<file path="src/rtl/sprite_pkg.sv">
`default_nettype none
// ------------------------------------------------------------------
// sprite_pkg : shared slot type, screen constants and span helper
// Rev 1.0
// ------------------------------------------------------------------
package sprite_pkg;

  localparam int         H_ACTIVE        = 640;
  localparam int         V_ACTIVE        = 480;
  localparam int         SPR_W           = 16;
  localparam int         SPR_H           = 16;
  localparam logic [3:0] TRANSPARENT_IDX = 4'd0;

  typedef struct packed {
    logic       en;
    logic [9:0] x;
    logic [9:0] y;
  } sprite_slot_t;

  // 11-bit compare so an origin near 1023 cannot wrap onto column/row 0.
  function automatic logic in_span(input logic [9:0] pos, input logic [9:0] org,
                                   input logic [10:0] len);
    logic [10:0] p;
    logic [10:0] o;
    p = {1'b0, pos};
    o = {1'b0, org};
    return (p >= o) && (p < (o + len));
  endfunction

endpackage
`default_nettype wire

</file>
<file path="src/rtl/sprite_layer_arbiter_if.sv">
`default_nettype none
// ------------------------------------------------------------------
// sprite_layer_arbiter_if : pixel, config, ROM and output signal bundle
// Rev 1.0
// ------------------------------------------------------------------
interface sprite_layer_arbiter_if #(
  parameter int NUM_SPRITES = 4,
  parameter int ROM_AW      = 10
);
  localparam int SEL_W = (NUM_SPRITES > 1) ? $clog2(NUM_SPRITES) : 1;

  logic [9:0]        DrawX;
  logic [9:0]        DrawY;
  logic              blank;
  logic              cfg_we;
  logic [SEL_W-1:0]  cfg_sel;
  logic [9:0]        cfg_x;
  logic [9:0]        cfg_y;
  logic              cfg_en;
  logic [ROM_AW-1:0] rom_address;
  logic [3:0]        rom_q;
  logic [3:0]        pix_index;
  logic              pix_hit;
  logic              blank_d;
  logic              frame_tick;

  modport slave (
    input  DrawX, DrawY, blank, cfg_we, cfg_sel, cfg_x, cfg_y, cfg_en, rom_q,
    output rom_address, pix_index, pix_hit, blank_d, frame_tick
  );

  modport master (
    output DrawX, DrawY, blank, cfg_we, cfg_sel, cfg_x, cfg_y, cfg_en, rom_q,
    input  rom_address, pix_index, pix_hit, blank_d, frame_tick
  );
endinterface
`default_nettype wire

</file>
<file path="src/rtl/sprite_hit_encoder.sv">
`default_nettype none
// ------------------------------------------------------------------
// sprite_hit_encoder : per-slot box test and fixed-priority winner pick
// Rev 1.0
// ------------------------------------------------------------------
module sprite_hit_encoder
  import sprite_pkg::sprite_slot_t, sprite_pkg::in_span;
#(
  parameter int NUM_SPRITES = 4,
  parameter int SPR_W       = 16,
  parameter int SPR_H       = 16,
  parameter int SEL_W       = (NUM_SPRITES > 1) ? $clog2(NUM_SPRITES) : 1,
  parameter int XW          = $clog2(SPR_W),
  parameter int YW          = $clog2(SPR_H)
) (
  input  sprite_slot_t [NUM_SPRITES-1:0] slots,
  input  logic [9:0]                     draw_x,
  input  logic [9:0]                     draw_y,
  input  logic                           blank,
  output logic                           hit,
  output logic [SEL_W-1:0]               sel,
  output logic [XW-1:0]                  off_x,
  output logic [YW-1:0]                  off_y
);

  logic [NUM_SPRITES-1:0] slot_hit;

  generate
    for (genvar i = 0; i < NUM_SPRITES; i++) begin : g_box
      assign slot_hit[i] = slots[i].en && blank &&
                           in_span(draw_x, slots[i].x, 11'(SPR_W)) &&
                           in_span(draw_y, slots[i].y, 11'(SPR_H));
    end
  endgenerate

  // Walk from lowest priority upward so slot 0 overrides everything.
  always_comb begin
    hit = 1'b0;
    sel = '0;
    for (int i = NUM_SPRITES - 1; i >= 0; i--) begin
      if (slot_hit[i]) begin
        hit = 1'b1;
        sel = SEL_W'(i);
      end
    end
    off_x = XW'(draw_x - slots[sel].x);
    off_y = YW'(draw_y - slots[sel].y);
  end

endmodule
`default_nettype wire

</file>
<file path="src/rtl/sprite_layer_arbiter.sv">
`default_nettype none
// ------------------------------------------------------------------
// sprite_layer_arbiter : per-pixel sprite arbitration over a shared ROM
// Rev 1.0
// ------------------------------------------------------------------
module sprite_layer_arbiter
  import sprite_pkg::sprite_slot_t;
#(
  parameter int         NUM_SPRITES     = 4,
  parameter int         SPR_W           = sprite_pkg::SPR_W,
  parameter int         SPR_H           = sprite_pkg::SPR_H,
  parameter int         ROM_AW          = 10,
  parameter logic [3:0] TRANSPARENT_IDX = sprite_pkg::TRANSPARENT_IDX,
  parameter int         COMMIT_Y        = sprite_pkg::V_ACTIVE
) (
  input  logic                   vga_clk,
  input  logic                   reset_n,
  sprite_layer_arbiter_if.slave  bus
);

  localparam int SEL_W = (NUM_SPRITES > 1) ? $clog2(NUM_SPRITES) : 1;
  localparam int XW    = $clog2(SPR_W);
  localparam int YW    = $clog2(SPR_H);

  sprite_slot_t [NUM_SPRITES-1:0] shadow_q, shadow_d;
  sprite_slot_t [NUM_SPRITES-1:0] active_q, active_d;

  logic              frame_tick_q, frame_tick_d;
  logic [ROM_AW-1:0] rom_address_q, rom_address_d;
  logic              hit_s1_q, hit_s1_d;
  logic              blank_s1_q, blank_s1_d;
  logic              hit_s2_q, hit_s2_d;
  logic              blank_s2_q, blank_s2_d;
  logic [3:0]        pix_index_q, pix_index_d;
  logic              pix_hit_q, pix_hit_d;
  logic              blank_d_q, blank_d_d;

  logic              commit;
  logic              enc_hit;
  logic [SEL_W-1:0]  enc_sel;
  logic [XW-1:0]     enc_off_x;
  logic [YW-1:0]     enc_off_y;

  sprite_hit_encoder #(
    .NUM_SPRITES (NUM_SPRITES),
    .SPR_W       (SPR_W),
    .SPR_H       (SPR_H),
    .SEL_W       (SEL_W),
    .XW          (XW),
    .YW          (YW)
  ) u_hit_encoder (
    .slots  (active_q),
    .draw_x (bus.DrawX),
    .draw_y (bus.DrawY),
    .blank  (bus.blank),
    .hit    (enc_hit),
    .sel    (enc_sel),
    .off_x  (enc_off_x),
    .off_y  (enc_off_y)
  );

  always_comb begin
    shadow_d = shadow_q;
    if (bus.cfg_we && (int'(bus.cfg_sel) < NUM_SPRITES)) begin
      shadow_d[bus.cfg_sel] = {bus.cfg_en, bus.cfg_x, bus.cfg_y};
    end

    // Commit from shadow_d so a same-cycle write lands in this frame's set.
    commit       = (bus.DrawX == 10'd0) && (bus.DrawY == 10'(COMMIT_Y));
    active_d     = commit ? shadow_d : active_q;
    frame_tick_d = commit;

    // Power-of-2 sprite size makes the address a plain field concatenation.
    rom_address_d = enc_hit ? ROM_AW'({enc_sel, enc_off_y, enc_off_x}) : '0;
    hit_s1_d      = enc_hit;
    blank_s1_d    = bus.blank;

    hit_s2_d      = hit_s1_q;
    blank_s2_d    = blank_s1_q;

    pix_index_d   = hit_s2_q ? bus.rom_q : 4'd0;
    pix_hit_d     = hit_s2_q && (bus.rom_q != TRANSPARENT_IDX);
    blank_d_d     = blank_s2_q;
  end

  always_ff @(posedge vga_clk or negedge reset_n) begin
    if (!reset_n) begin
      shadow_q      <= '0;
      active_q      <= '0;
      frame_tick_q  <= 1'b0;
      rom_address_q <= '0;
      hit_s1_q      <= 1'b0;
      blank_s1_q    <= 1'b0;
      hit_s2_q      <= 1'b0;
      blank_s2_q    <= 1'b0;
      pix_index_q   <= 4'd0;
      pix_hit_q     <= 1'b0;
      blank_d_q     <= 1'b0;
    end else begin
      shadow_q      <= shadow_d;
      active_q      <= active_d;
      frame_tick_q  <= frame_tick_d;
      rom_address_q <= rom_address_d;
      hit_s1_q      <= hit_s1_d;
      blank_s1_q    <= blank_s1_d;
      hit_s2_q      <= hit_s2_d;
      blank_s2_q    <= blank_s2_d;
      pix_index_q   <= pix_index_d;
      pix_hit_q     <= pix_hit_d;
      blank_d_q     <= blank_d_d;
    end
  end

  assign bus.rom_address = rom_address_q;
  assign bus.pix_index   = pix_index_q;
  assign bus.pix_hit     = pix_hit_q;
  assign bus.blank_d     = blank_d_q;
  assign bus.frame_tick  = frame_tick_q;

endmodule
`default_nettype wire

</file>
<file path="src/flat_wrapper.sv">
// flat-port wrapper written by rule: the top's interface ports become plain ports
module sprite_layer_arbiter_flat import sprite_pkg::sprite_slot_t;
#(
  parameter int         NUM_SPRITES     = 4,
  parameter int         SPR_W           = sprite_pkg::SPR_W,
  parameter int         SPR_H           = sprite_pkg::SPR_H,
  parameter int         ROM_AW          = 10,
  parameter logic [3:0] TRANSPARENT_IDX = sprite_pkg::TRANSPARENT_IDX,
  parameter int         COMMIT_Y        = sprite_pkg::V_ACTIVE
)
  (vga_clk, reset_n, bus_DrawX, bus_DrawY, bus_blank, bus_cfg_we, bus_cfg_sel, bus_cfg_x, bus_cfg_y, bus_cfg_en, bus_rom_q, bus_rom_address, bus_pix_index, bus_pix_hit, bus_blank_d, bus_frame_tick);
  sprite_layer_arbiter_if #(.NUM_SPRITES(NUM_SPRITES), .ROM_AW(ROM_AW)) bus_i ();
  input  logic vga_clk;
  input  logic reset_n;
  input wire logic [$bits(bus_i.DrawX)-1:0] bus_DrawX;
  input wire logic [$bits(bus_i.DrawY)-1:0] bus_DrawY;
  input wire logic [$bits(bus_i.blank)-1:0] bus_blank;
  input wire logic [$bits(bus_i.cfg_we)-1:0] bus_cfg_we;
  input wire logic [$bits(bus_i.cfg_sel)-1:0] bus_cfg_sel;
  input wire logic [$bits(bus_i.cfg_x)-1:0] bus_cfg_x;
  input wire logic [$bits(bus_i.cfg_y)-1:0] bus_cfg_y;
  input wire logic [$bits(bus_i.cfg_en)-1:0] bus_cfg_en;
  input wire logic [$bits(bus_i.rom_q)-1:0] bus_rom_q;
  output wire logic [$bits(bus_i.rom_address)-1:0] bus_rom_address;
  output wire logic [$bits(bus_i.pix_index)-1:0] bus_pix_index;
  output wire logic [$bits(bus_i.pix_hit)-1:0] bus_pix_hit;
  output wire logic [$bits(bus_i.blank_d)-1:0] bus_blank_d;
  output wire logic [$bits(bus_i.frame_tick)-1:0] bus_frame_tick;
  assign bus_i.DrawX = bus_DrawX;
  assign bus_i.DrawY = bus_DrawY;
  assign bus_i.blank = bus_blank;
  assign bus_i.cfg_we = bus_cfg_we;
  assign bus_i.cfg_sel = bus_cfg_sel;
  assign bus_i.cfg_x = bus_cfg_x;
  assign bus_i.cfg_y = bus_cfg_y;
  assign bus_i.cfg_en = bus_cfg_en;
  assign bus_i.rom_q = bus_rom_q;
  assign bus_rom_address = bus_i.rom_address;
  assign bus_pix_index = bus_i.pix_index;
  assign bus_pix_hit = bus_i.pix_hit;
  assign bus_blank_d = bus_i.blank_d;
  assign bus_frame_tick = bus_i.frame_tick;
  sprite_layer_arbiter #(.NUM_SPRITES(NUM_SPRITES), .SPR_W(SPR_W), .SPR_H(SPR_H), .ROM_AW(ROM_AW), .TRANSPARENT_IDX(TRANSPARENT_IDX), .COMMIT_Y(COMMIT_Y)) u_core (.vga_clk(vga_clk), .reset_n(reset_n), .bus(bus_i));
endmodule
</file>
<file path="config.mk">
export PLATFORM = asap7
export DESIGN_NAME = sprite_layer_arbiter_flat
export DESIGN_NICKNAME = d
export VERILOG_FILES = /design/src/rtl/sprite_pkg.sv /design/src/rtl/sprite_layer_arbiter_if.sv /design/src/rtl/sprite_hit_encoder.sv /design/src/rtl/sprite_layer_arbiter.sv /design/src/flat_wrapper.sv
export SDC_FILE = /design/constraint.sdc
export NUM_CORES = 1
export LEC_CHECK = 0
export BUFFER_PORTS_ARGS = -buffer_cell BUFx4_ASAP7_75t_R
export CAP_MARGIN = 0
export CORE_UTILIZATION = 55
export CORNER = TC
export DETAILED_ROUTE_END_ITERATION = 7
export PLACE_DENSITY = 0.78
export SYNTH_ARGS = -nofsm -noshare
export SYNTH_HDL_FRONTEND = slang
export SYNTH_SLANG_ARGS = --single-unit
</file>
<file path="constraint.sdc">
# times in ps, capacitances in fF
create_clock -name vga_clk -period 620 [get_ports vga_clk]
set_input_delay 124 -clock vga_clk [delete_from_list [all_inputs] [get_ports vga_clk]]
set_output_delay 124 -clock vga_clk [all_outputs]
set_load 1 [all_outputs]
</file>
==> results of run 1 <==
-- path summary, 6_finish.rpt --
kind                                      from                   endpoint  slack, ps  cells after the start
max                        u_core.active_q[57]  u_core.bus.rom_address[3]         44                     14
min                                    reset_n        u_core.active_q[51]         41                      1
max reg2reg                u_core.active_q[57]  u_core.bus.rom_address[3]         44                     14
min reg2reg                  u_core.blank_s1_q           u_core.blank_d_d         46                      1
max in group asynchronous              reset_n        u_core.active_q[13]        462                      2
min in group vga_clk         u_core.blank_s1_q           u_core.blank_d_d         46                      1
-- registers in the layout (all words and copies together) (netlist names) --
signal and flops:
u_core.shadow_q 84, u_core.blank_s1_q 1, u_core.bus.frame_tick 1, u_core.bus.pix_index 4, u_core.bus.pix_hit 1, u_core.hit_s1_q 1, u_core.active_q 84, u_core.hit_s2_q 1
u_core.bus.rom_address 10, u_core.blank_d_d 1, u_core.bus.blank_d 1
-- stage by stage --
| step | cell area [sq um] | hold slack (ps) | utilization | instances |
|---|---|---|---|---|
| finish | 203 | 41.4 | 0.630 | 1661 |
| global route | 203 | 35.5 | 0.630 | 1661 |
| CTS | 202 | 45.1 | 0.629 | 1660 |
| detailed placement | 196 | 47.8 | 0.610 | 1628 |
| global placement | 196 | 47.7 | 0.610 | 1628 |
| floorplan | 188 | 46.6 | - | 1480 |
-- where the power goes --
group / internal [mW] / switching (mW) / total [mW]
Sequential: 0.337 / 0.0114 / 0.349
Combinational: 0.0645 / 0.0695 / 0.134
Clock: 0.141 / 0.151 / 0.292
-- layout make-up --
| class | count | area [sq um] | share of cell area |
|---|---|---|---|
| Clock inverter | 12 | 2.29 | 0.0113 |
| Inverter | 80 | 3.50 | 0.0173 |
| Tie cell | 189 | 8.27 | 0.0408 |
| Clock buffer | 20 | 3.82 | 0.0189 |
| Tap cell | 132 | 3.85 | 0.0190 |
| Timing Repair Buffer | 121 | 12.9 | 0.0635 |
| Multi-Input combinational cell | 918 | 96.3 | 0.476 |
| Sequential cell | 189 | 71.6 | 0.354 |
-- placed cells by master, fill, tap and decap left out, types with 14 or more instances in the layout --
cell	n
XOR2x2	21
OR2x2	35
AO22x1	16
OA21x2	128
BUFx3	48
NOR2x1	108
NAND2x1	108
BUFx4	67
AO21x1	135
BUFx10	18
MAJx2	39
XNOR2x2	18
OA211x2	28
OR3x1	41
INVx1	80
AOI21x1	14
DFFASRHQNx1	189
TIEHIx1	189
AND3x1	23
OR4x1	26
AND2x2	54
-- per-layer routing --
metal  wire [um]  vias up
M2          1480     7228
M7             0        -
M4           447       74
M3          1810      950
M1             -     4758
M5            65        2
M6             0        0
-- kinds of logic after synthesis --
logic type / Yosys count / share of synthesized area
simple gates: 430 / 0.218
fa+ha+maj: 40 / 0.0296
compound gates: 406 / 0.250
xor+xnor: 42 / 0.0377
flops: 189 / 0.398
other cells: 1 / 0.000243
buf+inv: 184 / 0.0662
-- critical path, cell delays in order, from the launching register on --
cell and delay (ps):
DFFASRHQNx1 96, OR4x1 61, INVx1 15, AOI221x1 25
OA211x2 48, OR3x1 46, AND3x2 32, AO32x1 44
BUFx3 28, NAND2x1 26, AO21x1 31, NOR3x1 17
OR4x1 44, XNOR2x1 18, AND2x4 21
==> run metrics, run 1 <==
Worst VDD drop 2.07 mV; first-pass GRT wire length 5910 um; mean post-synth cell area 0.139 sq um; Clock Root Buffer BUFx4; Clock Tree Buf Depth 2; Core Area 321 sq um; detailed-route via count 13.0k; post-synth top area share 0.398; final WL 3800 um; H-tree Lvls 4; most used routing layer in global routing M2; TritonRoute pass-1 iters 4; Initial Util 0.560; DIE HEIGHT 20.1 um; slew margin rel. 0.531; Final Hold Fails 0; CP startpoint kind flop; insertion delay to the later sink of the worst-skew pair 95 ps; Finish-stage setup viols 0; cts hold-fix bufs 0; Syn Inst Count 1292; worst slack, placed 9.14 ps; Filler cells 1670; Max Cap Violations 0; final slew viol count 0; DPL Wire Length 2830 um; Mapped Area 180 sq um; Die Width about 20 um; TritonCTS Sinks about 190; drt wl/cell 2.29 um; DR iter-0 viols 385; final net count between 1.5k and 2k; WP data required 688 ps; DR vias/cell 7.83; leakage power roughly 170 nW; die area 403 sq um; antenna cells 0; clk_skew 13.8 ps; GRT Total Usage 0.113; floorplan row count 66; post-synthesis sequential area ratio 0.398; setup TNS 0 ps; status complete, no violations; cts bufs inserted 17; RSZ-0062 raised after global routing no; Worst Hold Class in2async; number of global-route vias before repair 11.3k; post-synthesis sequential element count 189; Post-CTS Setup Inserts 0; GPL Wtd Cong 0.637; Most used DFF post-synth DFFASRHQNx1; grt M4 use 0.0262; top cells by area, synth DFFASRHQNx1 40%, OA21x2 7.3%, AO21x1 6.6%; GRT overflow 0; Final Cycle Share 0.929; DR DRC count 0; GR Util M2 0.297; critical path peak fanout 9; Crit. End Element flop; Worst-Margin Slew 150 ps; Clock transition at path regs 21 ps; io pins 68; DRT antenna net count 0; GR Util M3 0.215; PnR worst setup slack approximately 44 ps; Max Clk Rate 1740 MHz; Synth cell types 45; synth warn 1; CP arrival approximately 640 ps; top-count cell post-synth DFFASRHQNx1; share of cells above drive strength 1 0.333; leading area contributor after synthesis DFFASRHQNx1; critical path class reg2reg; port bufs 67; Final min period 576 ps; pin count of the biggest net entering global routing 107; CTS resizes 0; FFs w/ async S/R, synth 1.00; area grow syn2layout 12.6%; pwr dens 3820 nW/um^2; Power, Total just under 0.8 mW; top post-synthesis cells by count 189 x DFFASRHQNx1, 135 x AO21x1, 128 x OA21x2, 108 x NAND2x1, 108 x NOR2x1; TritonCTS clock tree done
Note: power is estimated with default switching activity, not from simulation.
==> run 2, diff against run 1 <==
Settings changed: PLACE_DENSITY 0.78 to 0.75.
Clock period 620 ps to 580 ps, I/O delays scaled along.
==> run 2 against run 1 <==
  * Global-route usage is 0.64 points higher
  * Sequential power is 6.9% higher
  * Design area is 4.3% higher
  * Sequential cell count stayed put
  * Combinational power is 13% higher
  * Die area stayed put
  * Count of clock-buffer cells in the layout is 1 lower
  * Total power is 7.7% higher
  * First-iteration DRC count is 3.6% lower
  * Non-clock buffer count is 96 higher
  * Register-to-register slack worse by 21 ps
  * Critical path depth stayed put
  * Critical endpoint unchanged
==> run metrics, run 2 (synthesis results as in run 1) <==
critical path class reg2reg; die area 403 sq um (unchanged); Worst R2R End u_core.bus.rom_address[3]; Filler cells 1680 (+0.60%); R2R cell count 14 (unchanged); Final Util 0.657 (+0.0270); Clock Tree Buf Depth 2 (unchanged); drt wl/cell 2.27 um (-0.71%); final net count 1664 (+6.1%); slew margin rel. 0.0705 (-0.461); detailed-route via count 13.5k (+3.6%); cts hold-fix bufs 0 (unchanged); Worst-Margin Slew 297 ps (+147 ps); RSZ-0062 raised after global routing no; insertion delay to the later sink of the worst-skew pair 90 ps (-5 ps); DR iter-0 viols 371 (-3.6%); M4 wire len 517 um (+16%); area grow syn2layout 17.4%; DRT antenna net count 0 (unchanged); wl on M2 1540 um (+4.4%); r2r startpoint u_core.active_q[37]; DPL Wire Length 3070 um (+8.7%); GRT overflow 0 (unchanged); min-delay src bus_blank; GR Util M2 0.311 (+0.0141); H-tree Lvls 4 (unchanged); Final Hold Fails 0 (unchanged); CP startpoint kind flop; dpl cells 1724 (+5.9%); FF-to-FF setup slack 23 ps (-21 ps); final slew viol count 0 (unchanged); Crit. End Element flop; Max Clk Rate 1800 MHz (+3.4%); DR DRC count 0 (unchanged); Finish-stage setup viols 0 (unchanged); Worst Hold Class in2reg; cts bufs inserted 17 (unchanged); most frequent cells in the layout 189 x DFFASRHQNx1, 189 x TIEHIx1, 135 x AO21x1, 133 x BUFx3, 128 x OA21x2; Die Width 20.1 um (unchanged); Core Area 321 sq um (unchanged); TritonRoute pass-1 iters 4 (unchanged); GPL Wtd Cong 0.656 (+3.1%); Final Cycle Share 0.961 (+0.0317); most used routing layer in global routing M2; non-filler cells, final 1756 (+5.7%); DP Area 205 sq um (+4.5%); WP data required 649 ps (-38 ps); Initial Util 0.560 (unchanged); grt M4 use 0.0344 (+0.00827); pin count of the biggest net entering global routing 117 (+9.3%); final WL 3990 um (+5.0%); Clock Root Buffer BUFx4; DR vias/cell 7.68 (-2.0%); CP arrival 626 ps (-17 ps); DIE HEIGHT 20.1 um (unchanged); status complete, no violations; leakage power 187 nW (+8.7%); port bufs 67 (unchanged); Max Cap Violations 0 (unchanged); Hold Path Depth 1; number of global-route vias before repair 11.7k (+3.4%); share of cells above drive strength 1 0.373 (+0.0403); antenna cells 0 (unchanged); io pins 68 (unchanged); floorplan row count 66 (unchanged); Final min period 557 ps (-18.8 ps); critical path peak fanout 7 (-2); GRT Total Usage 0.120 (+0.00642); TritonCTS clock tree done; final instance area 211 sq um (+4.3%); Hold WS 39.0 ps (-2.36 ps); GR Util M3 0.224 (+0.00842); clk_skew 7.23 ps (-6.56 ps); pwr dens 3950 nW/um^2 (+3.2%); first-pass GRT wire length 6200 um (+5.0%); Clock transition at path regs 20 ps (about the same); Worst VDD drop 2.00 mV (-3.4%); TritonCTS Sinks 189 (unchanged); M3 routed WL 1860 um (+2.6%); WHS Endpoint u_core.blank_s1_q
run 2: cell types whose count changed in the layout (fill, tap and decap cells not counted), sizes merged:
| cell | change |
|---|---|
| BUF | +95 |
| CKINVDC | +1 |
| INV | -1 |
run 2: worst max path at each step:
stage                             start                   endpoint  slack, ps  depth (start not counted)
floorplan                  bus_DrawX[4]  u_core.bus.rom_address[6]        0.8                         16
global placement           bus_DrawX[1]  u_core.bus.rom_address[6]        -12                         15
detailed placement         bus_DrawX[1]  u_core.bus.rom_address[3]        -15                         15
CTS                 u_core.active_q[36]  u_core.bus.rom_address[3]         17                         14
global route         u_core.active_q[5]  u_core.bus.rom_address[6]          6                         14
finish              u_core.active_q[37]  u_core.bus.rom_address[3]         23                         14
run 2: worst max-delay path: stages (launching register included):
cell,delay (ps)
DFFASRHQNx1,90
AND2x2,41
OR3x1,29
AO221x1,27
OA211x2,35
OA211x2,36
OR5x1,63
AND2x4,31
BUFx3,22
OA21x2,20
OR3x1,38
MAJx2,35
MAJx2,32
XNOR2x1,14
AND2x4,21
run 2: area by class of cell:
type                            instances  area [sq um]  share of cell area
Inverter                               80          3.51              0.0166
Clock inverter                         12          2.46              0.0117
Timing Repair Buffer                  217          21.0              0.0995
Clock buffer                           19          3.75              0.0177
Sequential cell                       189          71.6               0.339
Tie cell                              189          8.27              0.0391
Multi-Input combinational cell        918          96.7               0.458
Tap cell                              132          3.85              0.0182
run 2: metrics by stage:
step                setup slack [ps]  TNS, ps  power [mW]
floorplan                      0.849        0       0.492
global placement               -11.9    -26.2       0.529
detailed placement             -15.5    -44.5       0.532
CTS                             17.4        0       0.837
global route                    6.20        0       0.857
finish                          22.9        0       0.834
run 2: layer usage:
| layer | part of all wire | vias to the layer above |
|---|---|---|
| M1 | - | 4948 |
| M2 | 0.39 | 7484 |
| M3 | 0.47 | 979 |
| M4 | 0.13 | 63 |
| M5 | 0.017 | 4 |
| M6 | 0 | 4 |
| M7 | 0.00075 | - |
run 2: repair_timing:
action / CTS / global route
setup buffers: 0 / 1
gates resized for setup: 0 / 0
endpoints found under the setup margin: 0 / 1
endpoints found under the hold margin: 0 / 0
run 2: power breakdown:
part / internal (mW) / switching (mW)
clock network: 0.149 / 0.161
registers: 0.361 / 0.0123
logic: 0.0744 / 0.0766
total: 0.584 / 0.250
==> run 3, diff against run 2 <==
Settings changed: ABC_AREA set to 1, PLACE_DENSITY 0.75 to 0.74, SYNTH_HIERARCHICAL set to 1, SYNTH_MINIMUM_KEEP_SIZE set to 0.
==> run 3 against run 2 <==
  * First-iteration DRC count is 28% lower
  * Final cell count is 25% higher
  * Wire length is 17% higher
  * Design area is 20% higher
  * Synthesized cell count is 41% higher
  * Clock skew is 0.55 ps higher
  * Combinational power is 34% higher
  * Die area is 27% higher
  * Highest routed layer is now M5
==> run metrics, run 3 <==
Worst Hold Class in2reg; port bufs 67 (unchanged); critical path class reg2reg; critical path peak fanout 9 (+2); antenna cells 0 (unchanged); Synth cell types 44 (-2.2%); RSZ-0062 raised after global routing no; CP peak stage delay 55 ps (-35 ps); H-tree Lvls 4 (unchanged); WP data required 650 ps (about the same); area of the multi-input gates 136 sq um (+41%); min-delay src bus_blank; DRT antenna net count 0 (unchanged); DR iter-0 viols 268 (-28%); Syn Inst Count 1818 (+41%); final WL 4660 um (+17%); number of global-route vias before repair 13.9k (+19%); Mapped Area 234 sq um (+30%); Post-CTS Setup Inserts 0 (unchanged); TritonCTS Sinks 189 (unchanged); Clock Tree Buf Depth 2 (unchanged); GPL Wtd Cong 0.586 (-11%); Die Width 22.6 um (+13%); WHS Endpoint u_core/blank_s1_q; FF-to-FF setup slack 27 ps (+4 ps); slew margin rel. 0.105 (+0.0345); share of cells above drive strength 1 0.165 (-0.209); top cells by area, synth DFFASRHQNx1 31%, OAI21x1 14%, NAND3x1 12%; area grow syn2layout 7.98%; io pins 68 (unchanged); Crit path top cell by count INVx1; top post-synthesis cells by count 344 x INVx1, 275 x OAI21x1, 225 x NAND2x1, 189 x DFFASRHQNx1, 170 x NAND3x1; clk_skew 7.78 ps (+0.550 ps); first-pass GRT wire length 7300 um (+18%); combinational power share 0.246 (+0.065); DR DRC count 0 (unchanged); M3 routed WL 2290 um (+23%); CP max stage cell DFFASRHQNx1; Max Clk Rate 1810 MHz (+0.79%); top-count cell post-synth INVx1; wl on M2 1920 um (+25%); Crit. End Element flop; post-synthesis sequential element count 189 (unchanged); Initial Util 0.555 (-0.00476); Clock transition at path regs 19 ps (about the same); final slew viol count 0 (unchanged); Crit. path cell count 19 (+5); Worst R2R End u_core/bus.rom_address[2]; cts bufs inserted 17 (unchanged); Finish-stage setup viols 0 (unchanged); Internal 0.519 mW (-11%); post-synth top area share 0.306 (-0.0924); worst-path cell chain INVx1 > NAND2x1 > NOR2x2 > AOI21x1 > NOR3x1 > INVx1 > NAND2x1 > NOR2x1 > INVx1 > NAND3x1 > NOR2x1 > NOR2x1 > NOR3x2 > NAND3x1 > AOI21x1 > INVx1 > FAx1 > XOR2x2 > AND2x2; Max Cap Violations 0 (unchanged); CTS resizes 0 (unchanged); leakage power 178 nW (-4.9%); WP buf/inv 4 (+3); drt wl/cell 2.13 um (-6.2%); FFs w/ async S/R, synth 1.00 (unchanged); die area 513 sq um (+27%); CP arrival 622 ps (-4 ps); Final Cycle Share 0.953 (-0.00756); post-synthesis sequential area ratio 0.306 (-0.0924); final net count 2075 (+25%); Final Hold Fails 0 (unchanged); CP startpoint kind flop; insertion delay to the later sink of the worst-skew pair 90 ps (about the same); M4 wire len 383 um (-26%); pin count of the biggest net entering global routing 85 (-27%); switching power 0.305 mW (+22%); mean post-synth cell area 0.129 sq um (-7.4%); GRT Total Usage 0.112 (-0.00784); Top Layer Used M5; status complete, no violations; Filler cells 2232 (+33%); Top delay family on crit path simple AND/OR/NAND/NOR gates; sequential share of power 0.361 (-0.086); Sw Ratio 0.370 (+0.0709); DIE HEIGHT 22.6 um (+13%); TritonCTS clock tree done; Register Area 71.6 sq um (unchanged); floorplan row count 76 (+15%); Most used DFF post-synth DFFASRHQNx1; Worst VDD drop 1.56 mV (-22%); setup TNS 0 ps (unchanged); commonest non-fill, non-tap cell in the layout INVx1; synth warn 34 (+33); most frequent cells in the layout 344 x INVx1, 275 x OAI21x1, 225 x NAND2x1, 189 x DFFASRHQNx1, 189 x TIEHIx1; Worst-Margin Slew 286 ps (-11.0 ps); Clock power frac 0.392 (+0.021); PnR worst setup slack 27.3 ps (+4.38 ps); Clock Root Buffer BUFx4; Core Area 422 sq um (+31%); R2R cell count 19 (+5); DPL Wire Length 3590 um (+17%); Hold WS 39.9 ps (+0.905 ps); TritonRoute pass-1 iters 4 (unchanged); detailed-route via count 15.6k (+16%); pwr dens 3260 nW/um^2 (-18%); r2r startpoint u_core/active_q[67]; Final min period 553 ps (-4.38 ps); leading area contributor after synthesis DFFASRHQNx1; DR vias/cell 7.13 (-7.2%); worst slack, placed 13.3 ps (+28.8 ps); cts hold-fix bufs 0 (unchanged); GRT overflow 0 (unchanged); Hold Path Depth 1 (unchanged)
==> run 3: power groups by stage <==
stage | clock [mW] | sequential (mW) | combinational (mW)
after floorplan | 0 | 0.304 | 0.171
after global placement | 0 | 0.304 | 0.199
after detailed placement | 0 | 0.305 | 0.202
after CTS | 0.327 | 0.298 | 0.202
after global routing | 0.338 | 0.299 | 0.213
final | 0.323 | 0.298 | 0.203
==> run 3: per-layer routing <==
layer,vias up,track usage
M3,829,0.221
M6,0,0
M5,0,0.0183
M1,5893,-
M2,8811,0.289
M4,53,0.0193
M7,-,0
==> run 3: how the worst max path moves through the flow <==
stage                         from                        end  slack (ps)
2_1_floorplan         bus_DrawX[7]  u_core/bus.rom_address[6]          47
3_3_place_gp          bus_DrawY[3]  u_core/bus.rom_address[2]          18
3_5_place_dp          bus_DrawX[5]  u_core/bus.rom_address[2]          13
4_1_cts        u_core/active_q[67]  u_core/bus.rom_address[6]          26
5_1_grt        u_core/active_q[67]  u_core/bus.rom_address[1]           1
6_report       u_core/active_q[67]  u_core/bus.rom_address[2]          27
==> run 3: kinds of logic (layout without fill, tap and decap cells) <==
kind of cell | Yosys count | in the layout | synth area share
flip-flops | 189 | 189 | 0.306
other | 1 | 189 | 0.000187
adder cells (fa/ha/maj) | 14 | 14 | 0.00846
buffers and inverters | 464 | 493 | 0.112
AND/OR/NAND/NOR | 659 | 659 | 0.319
XOR/XNOR | 63 | 63 | 0.0435
AO/OA/AOI/OAI | 428 | 428 | 0.211
==> run 3: stage by stage <==
step                 util  power, mW  cell area (sq um)  cells
finish              0.599      0.824                253   2187
global route        0.599      0.849                253   2187
CTS                 0.599      0.827                253   2187
detailed placement  0.586      0.507                247   2155
global placement    0.586      0.503                247   2155
floorplan               -      0.474                243   2006
==> run 3: layout make-up <==
cell class	count	share of cell area
Multi-Input combinational cell	1164	0.539
Clock buffer	22	0.0171
Tie cell	189	0.0327
Sequential cell	189	0.283
Timing Repair Buffer	96	0.0399
Clock inverter	10	0.00593
Inverter	365	0.0646
Tap cell	152	0.0175
